==> config.mk <==
export PLATFORM = ihp-sg13g2
export DESIGN_NAME = branch_sel
export DESIGN_NICKNAME = d
export VERILOG_FILES = /design/src/rtl/branch_pkg.sv /design/src/rtl/branch_dec.sv /design/src/rtl/branch_sel.sv
export SDC_FILE = /design/constraint.sdc
export NUM_CORES = 1
export LEC_CHECK = 0
export BUFFER_PORTS_ARGS = -buffer_cell sg13g2_buf_4
export CAP_MARGIN = 0
export CORE_AREA = 35 35 120 123
export CTS_CLUSTER_SIZE = 5
export DETAILED_ROUTE_END_ITERATION = 8
export DIE_AREA = 0 0 155 158
export GPL_TIMING_DRIVEN = 0
export PLACE_DENSITY = 0.5
export SLEW_MARGIN = 20
export SYNTH_ARGS = -nofsm -noshare
export SYNTH_HDL_FRONTEND = slang
export SYNTH_SLANG_ARGS = --single-unit
export TNS_END_PERCENT = 5
==> constraint.sdc <==
create_clock -name clk -period 3.2 [get_ports clk]
set_input_delay 0.48 -clock clk [delete_from_list [all_inputs] [get_ports clk]]
set_output_delay 0.48 -clock clk [all_outputs]
set_load 0.01 [all_outputs]
==> src/rtl/branch_pkg.sv <==
// Shared types and defaults for the branch_sel N-way 4-phase splitter.
package branch_pkg;

  typedef enum logic [1:0] {
    ST_IDLE    = 2'd0,
    ST_ISSUE   = 2'd1,
    ST_RELEASE = 2'd2,
    ST_DONE    = 2'd3
  } state_e;

  localparam int N_OUT_DEF = 4;
  localparam int SEL_W_DEF = 2;
  localparam int CNT_W_DEF = 16;

  // Channel index width for a given number of outputs (never below 1 bit).
  function automatic int ch_width(input int n);
    return (n > 2) ? $clog2(n) : 1;
  endfunction

  localparam int CH_W = ch_width(N_OUT_DEF);

endpackage

==> src/rtl/branch_dec.sv <==
// Enable-gated binary-to-one-hot decoder; purely combinational.
module branch_dec
  import branch_pkg::*;
#(
  parameter int N_OUT = N_OUT_DEF,
  parameter int DEC_W = ch_width(N_OUT)
) (
  input  logic [DEC_W-1:0] ch_i,
  input  logic             en_i,
  output logic [N_OUT-1:0] onehot_o
);

  always_comb begin
    onehot_o = '0;
    for (int i = 0; i < N_OUT; i++) begin
      onehot_o[i] = en_i && (ch_i == DEC_W'(i));
    end
  end

endmodule

==> src/rtl/branch_sel.sv <==
// N-way 4-phase request splitter with registered outputs and completion counter.
// BRANCH_SEL_DEFAULT_EN: out-of-range sel routes to the last channel instead of flagging err.
module branch_sel
  import branch_pkg::*;
#(
  parameter int N_OUT = N_OUT_DEF,
  parameter int SEL_W = SEL_W_DEF,
  parameter int CNT_W = CNT_W_DEF
) (
  input  logic             clk,
  input  logic             rst,
  input  logic             req,
  input  logic [SEL_W-1:0] sel,
  input  logic [N_OUT-1:0] ack_in,
  output logic [N_OUT-1:0] fin,
  output logic             ack_out,
  output logic             busy,
  output logic             err,
  output logic [CNT_W-1:0] txn_cnt
);

  localparam int M_CH_W = ch_width(N_OUT);
  // One extra bit so N_OUT itself is representable for the range compare.
  localparam logic [SEL_W:0] N_OUT_S = (SEL_W + 1)'(N_OUT);
`ifdef BRANCH_SEL_DEFAULT_EN
  localparam logic [M_CH_W-1:0] LAST_CH = M_CH_W'(N_OUT - 1);
`endif

  state_e              state_q, state_d;
  logic [M_CH_W-1:0]   ch_q, ch_d;
  logic [N_OUT-1:0]    fin_q, fin_d;
  logic                ack_out_q, ack_out_d;
  logic                err_q, err_d;
  logic                busy_q, busy_d;
  logic [CNT_W-1:0]    cnt_q, cnt_d;

  logic                sel_ok;
  logic                ack_sel;

  assign sel_ok  = {1'b0, sel} < N_OUT_S;
  assign ack_sel = ack_in[ch_q];

  always_comb begin
    state_d   = state_q;
    ch_d      = ch_q;
    ack_out_d = ack_out_q;
    err_d     = err_q;
    cnt_d     = cnt_q;

    unique case (state_q)
      ST_IDLE: begin
        if (req) begin
          if (sel_ok) begin
            ch_d    = sel[M_CH_W-1:0];
            state_d = ST_ISSUE;
          end else begin
`ifdef BRANCH_SEL_DEFAULT_EN
            ch_d    = LAST_CH;
            state_d = ST_ISSUE;
`else
            // Acknowledge upstream straight away so a bad selector cannot stall it.
            ch_d      = '0;
            err_d     = 1'b1;
            ack_out_d = 1'b1;
            state_d   = ST_DONE;
`endif
          end
        end
      end
      ST_ISSUE: begin
        if (ack_sel) begin
          state_d = ST_RELEASE;
        end
      end
      ST_RELEASE: begin
        if (!ack_sel) begin
          ack_out_d = 1'b1;
          cnt_d     = cnt_q + CNT_W'(1);
          state_d   = ST_DONE;
        end
      end
      ST_DONE: begin
        if (!req) begin
          ack_out_d = 1'b0;
          err_d     = 1'b0;
          state_d   = ST_IDLE;
        end
      end
      default: state_d = ST_IDLE;
    endcase
  end

  // Outputs are registered from next-state so they appear on the deciding edge.
  branch_dec #(
    .N_OUT (N_OUT),
    .DEC_W (M_CH_W)
  ) u_dec (
    .ch_i     (ch_d),
    .en_i     (state_d == ST_ISSUE),
    .onehot_o (fin_d)
  );

  assign busy_d = (state_d != ST_IDLE);

  always_ff @(posedge clk) begin
    if (rst) begin
      state_q   <= ST_IDLE;
      ch_q      <= '0;
      fin_q     <= '0;
      ack_out_q <= 1'b0;
      err_q     <= 1'b0;
      busy_q    <= 1'b0;
      cnt_q     <= '0;
    end else begin
      state_q   <= state_d;
      ch_q      <= ch_d;
      fin_q     <= fin_d;
      ack_out_q <= ack_out_d;
      err_q     <= err_d;
      busy_q    <= busy_d;
      cnt_q     <= cnt_d;
    end
  end

  assign fin     = fin_q;
  assign ack_out = ack_out_q;
  assign busy    = busy_q;
  assign err     = err_q;
  assign txn_cnt = cnt_q;

endmodule

==> ihp-sg13g2_excerpts/config.mk <==
# From ihp-sg13g2/config.mk (excerpt)
# The design's config.mk overrides what is set with ?=.
export DONT_USE_CELLS += \
sg13g2_lgcp_1 \
sg13g2_sighold \
sg13g2_slgcp_1 \
sg13g2_dfrbp_2
export IO_PLACER_V ?= Metal2
export IO_PLACER_H ?= Metal3
export CORE_MARGIN ?= 17.5
export PLACE_DENSITY ?= 0.65
export MIN_ROUTING_LAYER    ?= Metal2
export MAX_ROUTING_LAYER    ?= Metal5
==> ihp-sg13g2_excerpts/tech.lef <==
# From ihp-sg13g2/lef/sg13g2_tech.lef (excerpt)
LAYER Metal2
  TYPE ROUTING ;
  DIRECTION VERTICAL ;
  PITCH 0.48 ;
  WIDTH 0.20 ;
END Metal2
LAYER Metal3
  TYPE ROUTING ;
  DIRECTION HORIZONTAL ;
  PITCH 0.42 ;
  WIDTH 0.20 ;
END Metal3
LAYER Metal4
  TYPE ROUTING ;
  DIRECTION VERTICAL ;
  PITCH 0.48 ;
  WIDTH 0.20 ;
END Metal4
LAYER Metal5
  TYPE ROUTING ;
  DIRECTION HORIZONTAL ;
  PITCH 0.42 ;
  WIDTH 0.20 ;
END Metal5
# From ihp-sg13g2/lef/sg13g2_stdcell.lef (excerpt)
SITE CoreSite
  CLASS CORE ;
  SIZE 0.48 BY 3.78 ;
END CoreSite
==> ihp-sg13g2_excerpts/setRC.tcl <==
# From ihp-sg13g2/setRC.tcl (excerpt)
# kohm/um and pF/um, for estimates until the routed wires are extracted.
set_layer_rc -layer Metal2 -resistance 2.53519E-03 -capacitance 1.69121E-04
set_layer_rc -layer Metal3 -resistance 1.54329E-03 -capacitance 1.82832E-04
set_layer_rc -layer Metal4 -resistance 6.31424E-04 -capacitance 1.66454E-04
set_layer_rc -layer Metal5 -resistance 6.84051E-04 -capacitance 8.57431E-05
set_wire_rc -signal -resistance 2.07259E-03 -capacitance 1.73072E-04
set_wire_rc -clock -resistance 2.48603E-03 -capacitance 1.44812E-04
==> ihp-sg13g2_excerpts/cells.lib <==
/* Excerpt of the cell library that the flow read, with its values unchanged. Cells: for some kinds
   of gate, the type with the most total area after synthesis (run 1). It also covers part of the
   worst setup path after layout (run 1). Some of that path's arcs have their delay table, with only
   the index points near the path's slews and loads. The other tables are samples, cut to their
   first index points. Other cells, attributes and tables are omitted. */
/* ihp-sg13g2/lib/sg13g2_stdcell_typ_1p20V_25C.lib */
library (sg13g2_stdcell_typ_1p20V_25C) {
  delay_model : table_lookup;
  capacitive_load_unit (1,pf);
  leakage_power_unit : "1pW";
  time_unit : "1ns";
  voltage_unit : "1V";
  nom_temperature : 25;
  nom_voltage : 1.2;
  operating_conditions (sg13g2_stdcell_typ_1p20V_25C) {
    process : 1;
    temperature : 25;
    voltage : 1.2;
  }
  power_lut_template (POWER_7x7ds1) {
    variable_1 : input_transition_time;
    variable_2 : total_output_net_capacitance;
  }
  lu_table_template (TIMING_DELAY_7x7ds1) {
    variable_1 : input_net_transition;
    variable_2 : total_output_net_capacitance;
  }
  power_lut_template (passive_POWER_7x1ds1) {
    variable_1 : input_transition_time;
  }
  cell (sg13g2_a21oi_1) {
    area : 9.072;
    pin (Y) {
      direction : "output";
      function : "!((A1*A2)+B1)";
      max_capacitance : 0.3;
      timing () {
        related_pin : "A2";
        timing_sense : negative_unate;
        timing_type : combinational;
        cell_rise (TIMING_DELAY_7x7ds1) {
          index_1 ("0.0186, 0.0966");
          index_2 ("0.001, 0.0234");
          values ( \
            "0.0549455, 0.186451", \
            "0.0831245, 0.219637" \
          );
        }
      }
    }
    pin (A1) {
      direction : "input";
      capacitance : 0.00301392;
      rise_capacitance : 0.00298592;
      fall_capacitance : 0.00304192;
    }
    pin (A2) {
      direction : "input";
      capacitance : 0.00304949;
      rise_capacitance : 0.00309582;
      fall_capacitance : 0.00300316;
    }
    pin (B1) {
      direction : "input";
      capacitance : 0.00287829;
      rise_capacitance : 0.0029488;
      fall_capacitance : 0.00280779;
    }
  }
  cell (sg13g2_buf_1) {
    area : 7.2576;
    pin (X) {
      direction : "output";
      function : "A";
      max_capacitance : 0.3;
      timing () {
        related_pin : "A";
        timing_sense : positive_unate;
        timing_type : combinational;
        cell_fall (TIMING_DELAY_7x7ds1) {
          index_1 ("0.0186, 0.0966");
          index_2 ("0.0234, 0.039");
          values ( \
            "0.107891, 0.142774", \
            "0.142136, 0.177085" \
          );
        }
      }
    }
    pin (A) {
      direction : "input";
      capacitance : 0.00226339;
      rise_capacitance : 0.00229273;
      fall_capacitance : 0.00223405;
    }
  }
  cell (sg13g2_dfrbpq_1) {
    area : 48.9888;
    cell_leakage_power : 510.516;
    pin (Q) {
      direction : "output";
      function : "IQ";
      max_capacitance : 0.3;
    }
    pin (CLK) {
      direction : "input";
      capacitance : 0.00276968;
      rise_capacitance : 0.00296935;
      fall_capacitance : 0.00253673;
      internal_power () {
        rise_power (passive_POWER_7x1ds1) {
          index_1 ("0.0186, 0.0966");
          values ( \
            "0.0110468, 0.0106605" \
          );
        }
      }
    }
    pin (D) {
      direction : "input";
      capacitance : 0.00141962;
      rise_capacitance : 0.00140953;
      fall_capacitance : 0.00142972;
    }
    pin (RESET_B) {
      direction : "input";
      capacitance : 0.00508666;
      rise_capacitance : 0.00509659;
      fall_capacitance : 0.00507838;
    }
    ff (IQ,IQN) {
      clear : "RESET_B'";
      clocked_on : "CLK";
      next_state : "D";
    }
  }
  cell (sg13g2_mux2_1) {
    area : 18.144;
    cell_leakage_power : 246.339;
    pin (X) {
      direction : "output";
      function : "(!S*A0)+(S*A1)";
      max_capacitance : 0.3;
      internal_power () {
        related_pin : "S";
        rise_power (POWER_7x7ds1) {
          index_1 ("0.0186, 0.0966, 0.174");
          index_2 ("0.001, 0.0234");
          values ( \
            "0.00907677, 0.00945737", \
            "0.00898543, 0.00934673", \
            "0.00895423, 0.00924473" \
          );
        }
      }
    }
    pin (A0) {
      direction : "input";
      capacitance : 0.00278055;
      rise_capacitance : 0.00282301;
      fall_capacitance : 0.00273808;
    }
    pin (A1) {
      direction : "input";
      capacitance : 0.00288461;
      rise_capacitance : 0.0029269;
      fall_capacitance : 0.00284232;
    }
    pin (S) {
      direction : "input";
      capacitance : 0.00505031;
      rise_capacitance : 0.00509659;
      fall_capacitance : 0.00500403;
    }
  }
  cell (sg13g2_mux4_1) {
    area : 38.1024;
    pin (X) {
      direction : "output";
      function : "(A0*(!S0*!S1))+(A1*(S0*!S1))+(A2*(!S0*S1))+(A3*(S0*S1))";
      max_capacitance : 0.3;
      timing () {
        related_pin : "A3";
        timing_sense : positive_unate;
        timing_type : combinational;
        cell_fall (TIMING_DELAY_7x7ds1) {
          index_1 ("0.0186, 0.0966");
          index_2 ("0.039, 0.0648");
          values ( \
            "0.292632, 0.35304", \
            "0.323331, 0.383775" \
          );
        }
      }
    }
    pin (A0) {
      direction : "input";
      capacitance : 0.0027824;
      rise_capacitance : 0.00282588;
      fall_capacitance : 0.00273892;
    }
    pin (A1) {
      direction : "input";
      capacitance : 0.00275974;
      rise_capacitance : 0.00280055;
      fall_capacitance : 0.00271894;
    }
    pin (A2) {
      direction : "input";
      capacitance : 0.00278105;
      rise_capacitance : 0.0028228;
      fall_capacitance : 0.0027393;
    }
    pin (A3) {
      direction : "input";
      capacitance : 0.00284281;
      rise_capacitance : 0.00288339;
      fall_capacitance : 0.00280222;
    }
    pin (S0) {
      direction : "input";
      capacitance : 0.00824878;
      rise_capacitance : 0.00983066;
      fall_capacitance : 0.0066669;
    }
    pin (S1) {
      direction : "input";
      capacitance : 0.00501805;
      rise_capacitance : 0.0050733;
      fall_capacitance : 0.0049628;
    }
  }
  cell (sg13g2_nor2_1) {
    area : 7.2576;
    cell_leakage_power : 82.9235;
    pin (Y) {
      direction : "output";
      function : "!(A+B)";
      max_capacitance : 0.3;
    }
    pin (A) {
      direction : "input";
      capacitance : 0.00304068;
      rise_capacitance : 0.00301218;
      fall_capacitance : 0.00306918;
    }
    pin (B) {
      direction : "input";
      capacitance : 0.00291906;
      rise_capacitance : 0.00299277;
      fall_capacitance : 0.00284534;
    }
  }
  cell (sg13g2_o21ai_1) {
    area : 9.072;
    cell_leakage_power : 126.64;
    pin (Y) {
      direction : "output";
      function : "!((A1+A2)*B1)";
      max_capacitance : 0.3;
    }
    pin (A1) {
      direction : "input";
      capacitance : 0.00337155;
      rise_capacitance : 0.00346418;
      fall_capacitance : 0.00327892;
    }
    pin (A2) {
      direction : "input";
      capacitance : 0.0033406;
      rise_capacitance : 0.00352754;
      fall_capacitance : 0.00315366;
    }
    pin (B1) {
      direction : "input";
      capacitance : 0.00320963;
      rise_capacitance : 0.00329962;
      fall_capacitance : 0.00311964;
    }
  }
  cell (sg13g2_or3_1) {
    area : 12.7008;
    cell_leakage_power : 121.923;
    pin (X) {
      direction : "output";
      function : "(A+B+C)";
      max_capacitance : 0.3;
      timing () {
        related_pin : "A";
        timing_sense : positive_unate;
        timing_type : combinational;
        cell_fall (TIMING_DELAY_7x7ds1) {
          index_1 ("0.0186, 0.0966, 0.174");
          index_2 ("0.001, 0.0234");
          values ( \
            "0.132965, 0.207909", \
            "0.159973, 0.235072", \
            "0.178827, 0.255109" \
          );
        }
      }
      timing () {
        related_pin : "C";
        timing_sense : positive_unate;
        timing_type : combinational;
        cell_fall (TIMING_DELAY_7x7ds1) {
          index_1 ("0.0966, 0.174, 0.3294");
          index_2 ("0.001, 0.0234, 0.039");
          values ( \
            "0.141305, 0.216676, 0.254781", \
            "0.164365, 0.241043, 0.27962", \
            "0.199386, 0.278259, 0.316905" \
          );
        }
      }
    }
    pin (A) {
      direction : "input";
      capacitance : 0.00259423;
      rise_capacitance : 0.00260481;
      fall_capacitance : 0.00258366;
    }
    pin (B) {
      direction : "input";
      capacitance : 0.00252763;
      rise_capacitance : 0.00256438;
      fall_capacitance : 0.00249088;
    }
    pin (C) {
      direction : "input";
      capacitance : 0.00240308;
      rise_capacitance : 0.00249939;
      fall_capacitance : 0.00230678;
    }
  }
}
# ---- Use of the excerpt's cells after synthesis (run 1)
# cell count total_area_um2
set synth_cells_by_type {}
lappend synth_cells_by_type {dfrbpq_1 26 1273.7}
lappend synth_cells_by_type {mux2_1 8 145.2}
lappend synth_cells_by_type {nor2_1 18 130.6}
lappend synth_cells_by_type {o21ai_1 10 90.7}
lappend synth_cells_by_type {or3_1 7 88.9}
lappend synth_cells_by_type {a21oi_1 8 72.6}
lappend synth_cells_by_type {mux4_1 1 38.1}
lappend synth_cells_by_type {buf_1 5 36.3}
lappend synth_cells_by_type {{other types (17)} 57 547.9}
lappend synth_cells_by_type {total 140 2424.0}

# ---- Cell delays on the worst setup path of the routed design (run 1)
# With extracted wires. A load is pins plus wire; the timer also models wire resistance, so a delay can differ from the table's value at that load.
dict set report layout_path_start {
  path_kind {input -> register}
  port_arrival_ns 0.4800
}
# cell pins edges input_wire_delay_ns input_transition_ns fanout load_cap_pF cell_delay_ns out_arrival_ns
set layout_arcs {}
lappend layout_arcs {buf_4 {A to X} {fall to fall} 0.0001 0.0002 1 0.0041 0.0558 0.5358}
lappend layout_arcs {mux4_1 {A3 to X} {fall to fall} 0.0000 0.0180 8 0.0453 0.3065 0.8423}
lappend layout_arcs {or3_1 {A to X} {fall to fall} 0.0009 0.1597 2 0.0077 0.1981 1.0413}
lappend layout_arcs {buf_4 {A to X} {fall to fall} 0.0000 0.0487 3 0.0116 0.0843 1.1256}
lappend layout_arcs {buf_1 {A to X} {fall to fall} 0.0001 0.0247 8 0.0363 0.1392 1.2649}
lappend layout_arcs {or3_1 {C to X} {fall to fall} 0.0002 0.1175 1 0.0045 0.1595 1.4245}
lappend layout_arcs {a21oi_1 {A2 to Y} {fall to rise} 0.0000 0.0390 1 0.0028 0.0728 1.4974}
dict set report layout_capture {
  arrival_ns 1.4974
  required_time_ns 3.2671
  slack_ns 1.7696
}

==> impl.org, run 1 <==
** Logic synthesis
- After synthesis, the netlist uses 25 different library cells.
- The biggest area contributor in the post-synthesis netlist is dfrbpq_1.
- Post-Syn Area per Cell :: 17.3 um2
- Count of state elements after synthesis :: 26
- Sorting the synthesized cells by area gives the leading types as dfrbpq_1 (53%), mux2_1 (6.0%), nor2_1 (5.4%).
- Portion of synthesized cell area occupied by the leading cell type :: 0.525
- Yosys warning total :: 1
- For this run, the register share of the synthesized area comes to 0.525.
- Gate Count Post-Synth :: 140
- Post-synth top flop :: dfrbpq_1
- The synthesized netlist occupies a cell area of 2420 um2.

** Placed design
- The congestion estimate from routability-driven global placement came to 0.496.
- Number of input and output port buffers inserted :: 29
- Summing all placed instances gives a cell area of 3060 um2.
- HPWL after DPL :: 3830 um

** Clock network
- Root Buffer Master :: buf_4
- CTS saw 26 sinks.
- Number of hold buffers added after cts :: 0
- TritonCTS clock tree :: done
- No sink is reached through more buffers than the 2 on the longest clock path.
- Setup Buffers After CTS :: 0
- Clock-pin slew was measured on the worst setup and hold paths at 0.05 ns.
- Gates resized during post-CTS repair numbered 0.
- The H-tree was split into 2 levels.
- Clock latency on the worst-skew pair, taken at its later pin, is 0.19 ns.
- Buffers inserted during clock tree synthesis total 5.

** Timing
- The max-fanout violation count came to 0.
- Timing would allow up to 0.699 GHz.
- Worst-case hold slack :: 0.343 ns
- Min Clock Period, post-route :: 1.43 ns
- Setup total negative slack on the finished layout was measured at 0 ns.
- Hold Violations, Final :: 0
- Setup repair after global routing left no endpoint under its margin.
- Measured against its own limit, the worst slew margin works out to 0.919.
- Slew at the pin closest to its max-slew limit :: 0.204 ns
- Post-route fraction of the period consumed by the critical path :: 0.447
- Setup violations remaining at the end of the flow were counted as 0.
- Post-route clock skew :: 0.00497 ns
- Number of pins with negative max-slew slack in the final report :: 0

** Critical path
- Highest cell delay on the worst timing path :: 0.31 ns
- Together, buffers and inverters on the worst path number 3.
- R2r setup slk :: 1.84 ns
- The kind of cell with the highest combined delay along the critical path is simple AND/OR/NAND/NOR gates.
- In this run the worst path has a maximum fanout of 8.
- On the critical path, the stage with the largest delay is an instance of mux4_1.
- Critical path type :: in -> reg
- Nature of the critical path endpoint :: register
- Data arrives at the worst endpoint at 1.50 ns.
- STA classifies the critical path startpoint as an input pin.
- For the worst setup path, the data required time is 3.27 ns.
- Walking the worst path, the cells encountered are buf_4, mux4_1, or3_1, buf_4, buf_1, or3_1, a21oi_1.

** Layout
- At the end of the flow the core is filled with cells to 0.444.
- The finished cells cover 3140 um2.
- In the final layout, the share of cells above drive strength 1 is 0.185.
- At the end of the flow, the number of nets in the layout was 214.
- The number of antenna diodes in the final layout is 0.
- The area growth from synthesis to layout is 29.5%.

** GRT
- The number of global-route vias before repair was 1162.
- Tot GR Track Use :: 0.0276
- The number of antenna violations at the first check in global routing is 0.
- Pin count of the biggest net entering global routing :: 9
- For this run the aggregate overflow at the end of global routing stands at 0.
- The first global-routing pass estimated 7420 um of wire.

** Detailed routing
- DR WL/cell :: 23.2 um
- Antenna-violating nets left :: 0
- Vias per inst :: 5.13
- The pre-antenna-repair detailed-routing pass consisted of 2 iterations.
- Detailed-route DRC error count :: 0
- Initial detailed-routing violation count :: 52
- Vias after detailed routing :: 1051
- For this block, wires on Metal2 add up to 2550 um.
- Length of routed Metal4 wiring :: 2 um
- The routed design has 4750 um of wire.
- Routed length on Metal3 :: 2200 um

** Pwr
- In this run the static leakage power is 0.257 uW.
- Across the VDD grid, the largest voltage drop is 1530 uV.
- Pwr Total :: 647 uW
- Cell area power density :: 206 nW/um2

** Floorplan
- Floorplan die area :: 24500 um2
- Area of the placeable core :: 7070 um2
- The floorplan step set the die width to 155 um.
- Tap cells :: 0
- The initialized floorplan defines 22 standard-cell rows.
- 32 I/O pins were placed.
- The die is 158 um tall.
- Effective utilization at floorplan :: 0.343

** Outcome
- Run status :: finished clean

** Min path
- Path type of the worst min-delay path :: reg -> reg

** Run
- Max cap viols :: 0
[power by group]
part | switching (uW) | internal, uW
logic | 29.2 | 28.1
registers | 7.33 | 454
clock network | 69.3 | 59.7
total | 106 | 541
[synth_stat cells, types with 6 or more instances]
cell type,n
a21oi_1,8
dfrbpq_1,26
inv_1,10
mux2_1,8
nand2_1,7
nor2_1,18
nor2b_1,6
nor3_1,7
o21ai_1,10
or3_1,7
[flip-flops by register name, indices dropped and copies added, names as in the netlist]
| name | cells |
|---|---|
| busy | 1 |
| txn_cnt | 16 |
| state_q | 2 |
| fin | 4 |
| ch_q | 2 |
| ack_out | 1 |
[per-layer routing]
metal / GRT usage / share of wire
Metal4: 0 / 0.00042
Metal5: 0 / 0
Metal2: 0.0643 / 0.54
Metal3: 0.0478 / 0.46
[worst register-to-register path: cells and delay by family (launching register included)]
family          cells  stage delay (ns)
compound gates      1             0.07
simple gates        2             0.36
mux                 1             0.36
buf+inv             2             0.22
flops               1             0.22
[metrics by stage]
stage               std cells  setup WS [ns]
floorplan                 165           1.86
global placement          194           1.64
detailed placement        198           1.55
CTS                       205           1.76
global route              205           1.72
finish                    205           1.77
[worst paths after layout]
| path | start | cells past startpoint | to |
|---|---|---|---|
| worst min-delay path | txn_cnt[9] | 2 | txn_cnt[9] |
| worst min register to register | txn_cnt[9] | 2 | txn_cnt[9] |
| worst max register to register | ch_q[0] | 6 | txn_cnt[9] |
| worst max-delay path | ack_in[3] | 7 | txn_cnt[9] |
[cell families (layout without fill, tap and decap cells)]
family / after synthesis / in the layout / synth area share
flip-flops: 26 / 26 / 0.525
XOR/XNOR: 6 / 6 / 0.0359
other: 2 / 27 / 0.00599
buffers and inverters: 17 / 57 / 0.0494
multiplexers: 9 / 9 / 0.0756
AND/OR/NAND/NOR: 61 / 61 / 0.236
AO/OA/AOI/OAI: 19 / 19 / 0.0718
[placed cells by master, fill, tap and decap left out]
| cell | netlist | layout |
|---|---|---|
| a21oi_1 | 8 | 8 |
| dfrbpq_1 | 26 | 26 |
| or3_1 | 7 | 7 |
| nand4_1 | 2 | 2 |
| or2_1 | 1 | 1 |
| tiehi | 1 | 26 |
| buf_4 | 2 | 36 |
| nor3_1 | 7 | 7 |
| buf_1 | 5 | 9 |
| tielo | 1 | 1 |
| o21ai_1 | 10 | 10 |
| nor2_1 | 18 | 18 |
| nor2b_1 | 6 | 6 |
| nand2_1 | 7 | 7 |
| mux2_1 | 8 | 8 |
| mux4_1 | 1 | 1 |
| xnor2_1 | 5 | 5 |
| nand3b_1 | 1 | 1 |
| xor2_1 | 1 | 1 |
| and2_1 | 5 | 5 |
| nor4_2 | 2 | 2 |
| nand3_1 | 4 | 4 |
| a22oi_1 | 1 | 1 |
| inv_1 | 10 | 12 |
| or4_1 | 1 | 1 |
[cell type report]
type	count	area, um2
buffer	7	65.3
clock buffer	5	72.6
clock inverter	2	10.9
fill	449	3930
inverter	10	54.4
multi-input combinational	95	1020
sequential	26	1270
tie	27	196
timing repair buffer	33	450
Power figures use the tool's default switching activity.
==> inputs of run 2 (changes only) <==
Clock period 3.2 ns to 1.41 ns, I/O delays scaled along.
==> impl.org, run 2 (synthesis gave the netlist of run 1 again) <==
** Outcome
- The flow ran to the end, and the final reports show no timing, DRC or antenna violations.

** Critical path
- Arrival time worst endpoint :: 1.37 ns
- Slowest-stage cell, CP :: dfrbpq_1
- Buffers and inverters on the worst path :: 1
- Element type at the critical path start :: register
- CP Depth :: 5
- Cells along the critical path :: nand3b_1, or4_1, buf_4, nor4_2, mux2_1
- Maximum fanout along the worst path :: 8
- Worst-case reg-to-reg path depth :: 5
- Nature of the critical path endpoint :: register
- The worst setup path is of the reg -> reg kind.
- For this run, the slowest stage of the critical path takes 0.26 ns.
- Largest delay share family, worst path :: simple AND/OR/NAND/NOR gates
- Required time worst endpoint :: 1.49 ns

** GRT
- Entering global routing, the biggest net connects 9 pins.
- The number of global-route vias before repair came to 1162.
- Initial antenna violation count :: 0
- Wire length of the first global-routing pass :: 7420 um
- Tot GR Track Use :: 0.0276
- After global routing the overflow that remains totals 0.

** Layout
- In the final design database the tool counted 215 nets.
- The register with the most flip-flops in the layout has 16 of them.
- In the final layout, the share of cells above drive strength 1 is 0.184.
- Commonest cells after routing, fill and taps aside :: buf_4 (36), dfrbpq_1 (26), tiehi (26)
- Area added between synthesis and finish :: 29.8%
- Most common cell after layout, fill and taps aside :: buf_4
- Counting the fill cells in the layout gives 450.
- Final Instance Count excl. Fillers :: 206
- Total inserted antenna cells :: 0

** Pwr
- IR analysis of the VDD net gives a maximum drop of 3480 uV.
- Power spread over the standard cell area amounts to 468 nW/um2.
- Leakage :: 0.256 uW

** Floorplan
- For this configuration, the core starts out at a cell density of 0.343.
- Tap cells :: 0
- Area of the placeable core :: 7070 um2
- Row Count :: 22
- The die is 158 um tall.
- Die Wd :: 155 um
- The die covers 24500 um2.
- Count of boundary I/O pins :: 32

** Timing
- For the pin with the worst max-slew slack, the measured transition is 0.205 ns.
- Max-fanout violation count :: 0
- Worst-case hold slack :: 0.226 ns
- In this run the tightest slew margin relative to its limit is 0.918.
- Final count of negative-setup-slack endpoints :: 0
- Setup TNS after final layout :: 0 ns
- Unrepaired setup endpoints after global routing :: false
- Post-route fraction of the period consumed by the critical path :: 0.911
- Between clock sinks in the finished design, the worst skew comes to 0.00549 ns.
- The number of max-slew violations in the final report is 0.
- The count of final hold-check violations is 0.
- Min Clock Period, post-route :: 1.28 ns
- Maximum clock frequency :: 0.779 GHz

** Detailed routing
- Vias after detailed routing :: 1047
- Detailed-route DRC error count :: 0
- Length of routed Metal4 wiring :: 0 um
- Initial detailed-routing violation count :: 52
- Detailed routing placed a total of 2200 um of wire on Metal3.
- Drt first pass iters :: 2
- In this run the remaining antenna-violating nets after routing total 0.
- Metal2 wire length :: 2550 um
- After detailed routing, the average wire length per cell comes to 23.1 um.
- The final layout contains routed wiring with a total length of 4750 um.
- After detailed routing, the number of vias per cell comes to 5.08.

** Clock network
- No sink is reached through more buffers than the 2 on the longest clock path.
- The cell sitting at the root of the clock tree is a buf_4.
- Latest clock arrival within the worst-skew pair :: 0.20 ns
- TritonCTS built the clock tree.
- Total clock buffers created by CTS :: 5
- Resized cells post-CTS :: 0
- Clock input transition at the sequential cells of the worst setup and hold paths :: 0.05 ns
- The clock net in this run drives a total of 26 sinks.
- The H-tree generated during clock tree synthesis spans 2 levels.

** Placed design
- GPL Wtd Cong :: 0.496
- HPWL after DPL :: 3830 um
- Once placement completed, the tool counted placed cells totaling 198.
- Number of input and output port buffers inserted :: 29

** Min path
- The tightest min-delay check is of the in -> reg type.
- The worst hold path was traced through 3 stages.

** Run
- Max-cap violations in this run came to 0.
## run 2: cell types whose count changed in the layout (fill, tap and decap cells not counted), sizes merged
cell / before / now
buf: 45 / 46
## run 2: cell type report
class / instances / area [um2] / area share
inverters: 10 / 54.4 / 0.0173
clock inverters: 2 / 10.9 / 0.00346
plain buffers: 7 / 65.3 / 0.0208
repair buffers: 34 / 457 / 0.145
multi-input cells: 95 / 1020 / 0.323
flip-flops and latches: 26 / 1270 / 0.405
clock buffers: 5 / 72.6 / 0.0231
tie cells: 27 / 196 / 0.0623
## run 2: report_power, final
group	switching [uW]	internal, uW
registers	16.6	1030
clock network	158	135
logic	66.8	64.8
total	241	1230
## run 2: worst register-to-register path, stage delays in order, from the launching register on
cell and delay (ns):
dfrbpq_1 0.26, nand3b_1 0.23, or4_1 0.25, buf_4 0.10, nor4_2 0.15, mux2_1 0.19
## run 2: through the flow
step	worst slack, ns	total power, uW	cell area (um2)	utilization
after detailed placement	0.0324	1190	3060	0.432
after CTS	0.0317	1490	3140	0.444
after global routing	0.0204	1530	3150	0.445
after global placement	0.122	1190	3030	0.428
after floorplan	0.261	1140	2610	-
final	0.126	1470	3150	0.445
## run 2: layer usage
layer   part of all wire  track usage
Metal5                 0            0
Metal4                 0            0
Metal3              0.46       0.0478
Metal2              0.54       0.0643
## run 2: worst paths after layout
| check | startpoint | endpoint | slack (ns) |
|---|---|---|---|
| hold reg to reg | txn_cnt[9] | txn_cnt[9] | 0.34 |
| setup reg to reg | state_q[0] | txn_cnt[15] | 0.13 |
| setup / recovery | state_q[0] | txn_cnt[15] | 0.13 |
| hold / removal | req | busy | 0.23 |
## run 2: what timing repair did
item / in CTS / in global routing
hold buffers: 0 / 0
setup endpoints to repair: 0 / 4
setup buffers: 0 / 1
==> inputs of run 3 (changes only) <==
Settings changed: GPL_TIMING_DRIVEN 0 to unset.
==> impl.org, run 3 (synthesis gave the netlist of run 1 again) <==
** Layout
- The top cell types in the final layout, fill and taps aside, are buf_4 (35), dfrbpq_1 (26), tiehi (26).
- In the final layout, flip-flops and latches occupy 1270 um2.
- Measured on the finished design, the core utilization comes to 0.442.
- Of the cells placed in the final design, the portion with a size suffix greater than 1 is 0.192.
- The area growth from synthesis to layout is 28.7%.
- The library cell used most frequently in the layout, excluding fill and tap cells, is buf_4.
- Combined area of the multi-input logic cells :: 1020 um2
- Nets :: 212
- The register with the most flip-flops in the layout has 16 of them.
- 0 antenna diodes ended up in the layout.
- Layout filler cell count :: 441

** GRT
- The number of global-route vias before repair is 1109.
- Initial antenna violation count :: 0
- Entering global routing, the biggest net connects 9 pins.
- Wire length of the first global-routing pass :: 7050 um
- In the global route stage, overall resource usage came out at 0.0263.
- Grt total ovfl :: 0

** Clock network
- TritonCTS built the clock tree.
- Clock input transition at the sequential cells of the worst setup and hold paths :: 0.05 ns
- In this run, post-CTS hold repair placed 0 buffers.
- No sink is reached through more buffers than the 2 on the longest clock path.
- The H-tree was split into 2 levels.
- Setup Buffers After CTS :: 0
- Resized cells post-CTS :: 0
- The root buffer cell chosen for the clock tree is buf_4.
- Clock tree synthesis found a total of 26 sinks.
- Counting the buffers created by CTS gives 5.
- Latest clock arrival within the worst-skew pair :: 0.19 ns

** Floorplan
- After floorplanning, the core was divided into 22 placement rows.
- Effective utilization at floorplan :: 0.343
- Floorplan die area :: 24500 um2
- The core region is 7070 um2.
- Die height :: 158 um
- Across the placement rows, the number of tap cells is 0.
- Count of boundary I/O pins :: 32
- Die Wd :: 155 um

** Timing
- Slew at the pin closest to its max-slew limit :: 0.196 ns
- For this run, the top clock speed supported by timing is 0.780 GHz.
- After layout, the minimum clock period comes to 1.28 ns.
- The count of final hold-check violations is 0.
- Max-fanout violation count :: 0
- Summed over all failing endpoints, the final setup total negative slack is 0 ns.
- Number of pins with negative max-slew slack in the final report :: 0
- Post-route clock skew :: 0.00271 ns
- Worst-case hold slack :: 0.193 ns
- Worst rel slew slack :: 0.922
- Post-route setup slack :: 0.127 ns
- Setup violations remaining at the end of the flow were counted as 0.
- Setup repair after global routing left no endpoint under its margin.
- Dividing the final minimum period by the clock period gives 0.910.

** Critical path
- R2r setup slk :: 0.13 ns
- Required time worst endpoint :: 1.49 ns
- Buffers and inverters on the worst path :: 0
- Highest cell delay on the worst timing path :: 0.37 ns
- The critical path is of the reg -> reg type.
- Startpoint of the most critical register-to-register path :: txn_cnt[5]
- STA classifies the critical path startpoint as a register.
- STA classifies the critical path endpoint as a register.
- Among all stages on the critical path, the largest delay is contributed by or4_1.
- Counting buffers and inverters, the worst setup path is 4 cells deep.
- Cells along the critical path :: nand4_1, or4_1, nor4_2, mux2_1
- Maximum fanout along the worst path :: 7
- Grouping stages by cell kind, the critical path spends the most delay in simple AND/OR/NAND/NOR gates.
- Measured in cells, the most critical reg-to-reg path has a length of 4.
- Data on the critical path arrives at its endpoint at 1.36 ns.
- The worst register-to-register path ends at txn_cnt[13].

** Detailed routing
- Post-Route WL :: 4510 um
- DR WL/cell :: 22.2 um
- Detailed routing placed a total of 2140 um of wire on Metal3.
- The pre-antenna-repair detailed-routing pass consisted of 4 iterations.
- Metal2 wire length :: 2360 um
- Initial detailed-routing violation count :: 64
- Length of routed Metal4 wiring :: 9 um
- Dividing the detail-routed via count by the number of cells gives 5.08.
- In this run the remaining antenna-violating nets after routing total 0.
- Detailed-route DRC error count :: 0
- Vias after detailed routing :: 1032

** Pwr
- Clock share of power :: 0.194
- The internal portion of the total power is 1230 uW.
- Of the total power, combinational logic draws 0.093.
- The worst-case IR drop observed on VDD is 6020 uV.
- For this design the static power due to leakage is 0.259 uW.
- In this run the power density over the cells is 468 nW/um2.
- Power share of the sequential group :: 0.713
- Of the total power, the share spent switching nets is 0.157.
- Net switching power :: 230 uW

** Placed design
- Number of input and output port buffers inserted :: 30
- GPL Wtd Cong :: 0.497
- Timing analysis after detailed placement gives a worst setup slack of 0.137 ns.
- Once detailed placement completed, the half-perimeter wirelength came to 3780 um.

** Min path
- Worst Hold Launch :: rst
- Path type of the worst min-delay path :: in -> reg
- Terminating pin of the worst hold path :: busy
- WHS Path Cells :: 2

** Outcome
- The run finished with clean final reports.

** Run
- Max cap viols :: 0
==> run 3: worst reg2reg max path: stages, from the launching register on <==
cell and delay [ns]:
dfrbpq_1 0.24, nand4_1 0.22, or4_1 0.37, nor4_2 0.16
mux2_1 0.18
==> run 3: metal layers <==
metal | part of all wire | GRT usage
Metal5 | 0 | 0
Metal3 | 0.47 | 0.0478
Metal4 | 0.0020 | 0
Metal2 | 0.52 | 0.0584
==> run 3: power by group through the flow <==
stage | registers [uW] | clock network [uW] | logic (uW)
floorplan | 1060 | 0 | 77.7
finish | 1040 | 284 | 136
global placement | 1050 | 0 | 136
CTS | 1040 | 303 | 137
global route | 1040 | 326 | 153
detailed placement | 1060 | 0 | 137
==> run 3: final cells by class <==
cell class	count	share of cell area
Sequential cell	26	0.408
Multi-Input combinational cell	95	0.326
Timing Repair Buffer	38	0.159
Tie cell	27	0.0628
Clock buffer	5	0.0233
Inverter	10	0.0174
Clock inverter	2	0.00349
==> run 3: per-stage QoR <==
stage	instance area [um2]	total power, uW	std cells
after global placement	3040	1190	196
after CTS	3120	1480	203
after detailed placement	3040	1190	196
after floorplan	2610	1140	165
after global routing	3120	1520	203
final	3120	1460	203
==> run 3: worst max path at each step <==
stage                           from     endpoint  slack, ns
after CTS                 txn_cnt[5]  txn_cnt[15]       0.13
after global routing      txn_cnt[5]  txn_cnt[15]       0.04
final                     txn_cnt[5]  txn_cnt[13]       0.13
after floorplan           txn_cnt[5]  txn_cnt[15]       0.26
after global placement    txn_cnt[5]  txn_cnt[15]       0.17
after detailed placement  txn_cnt[5]  txn_cnt[15]       0.14
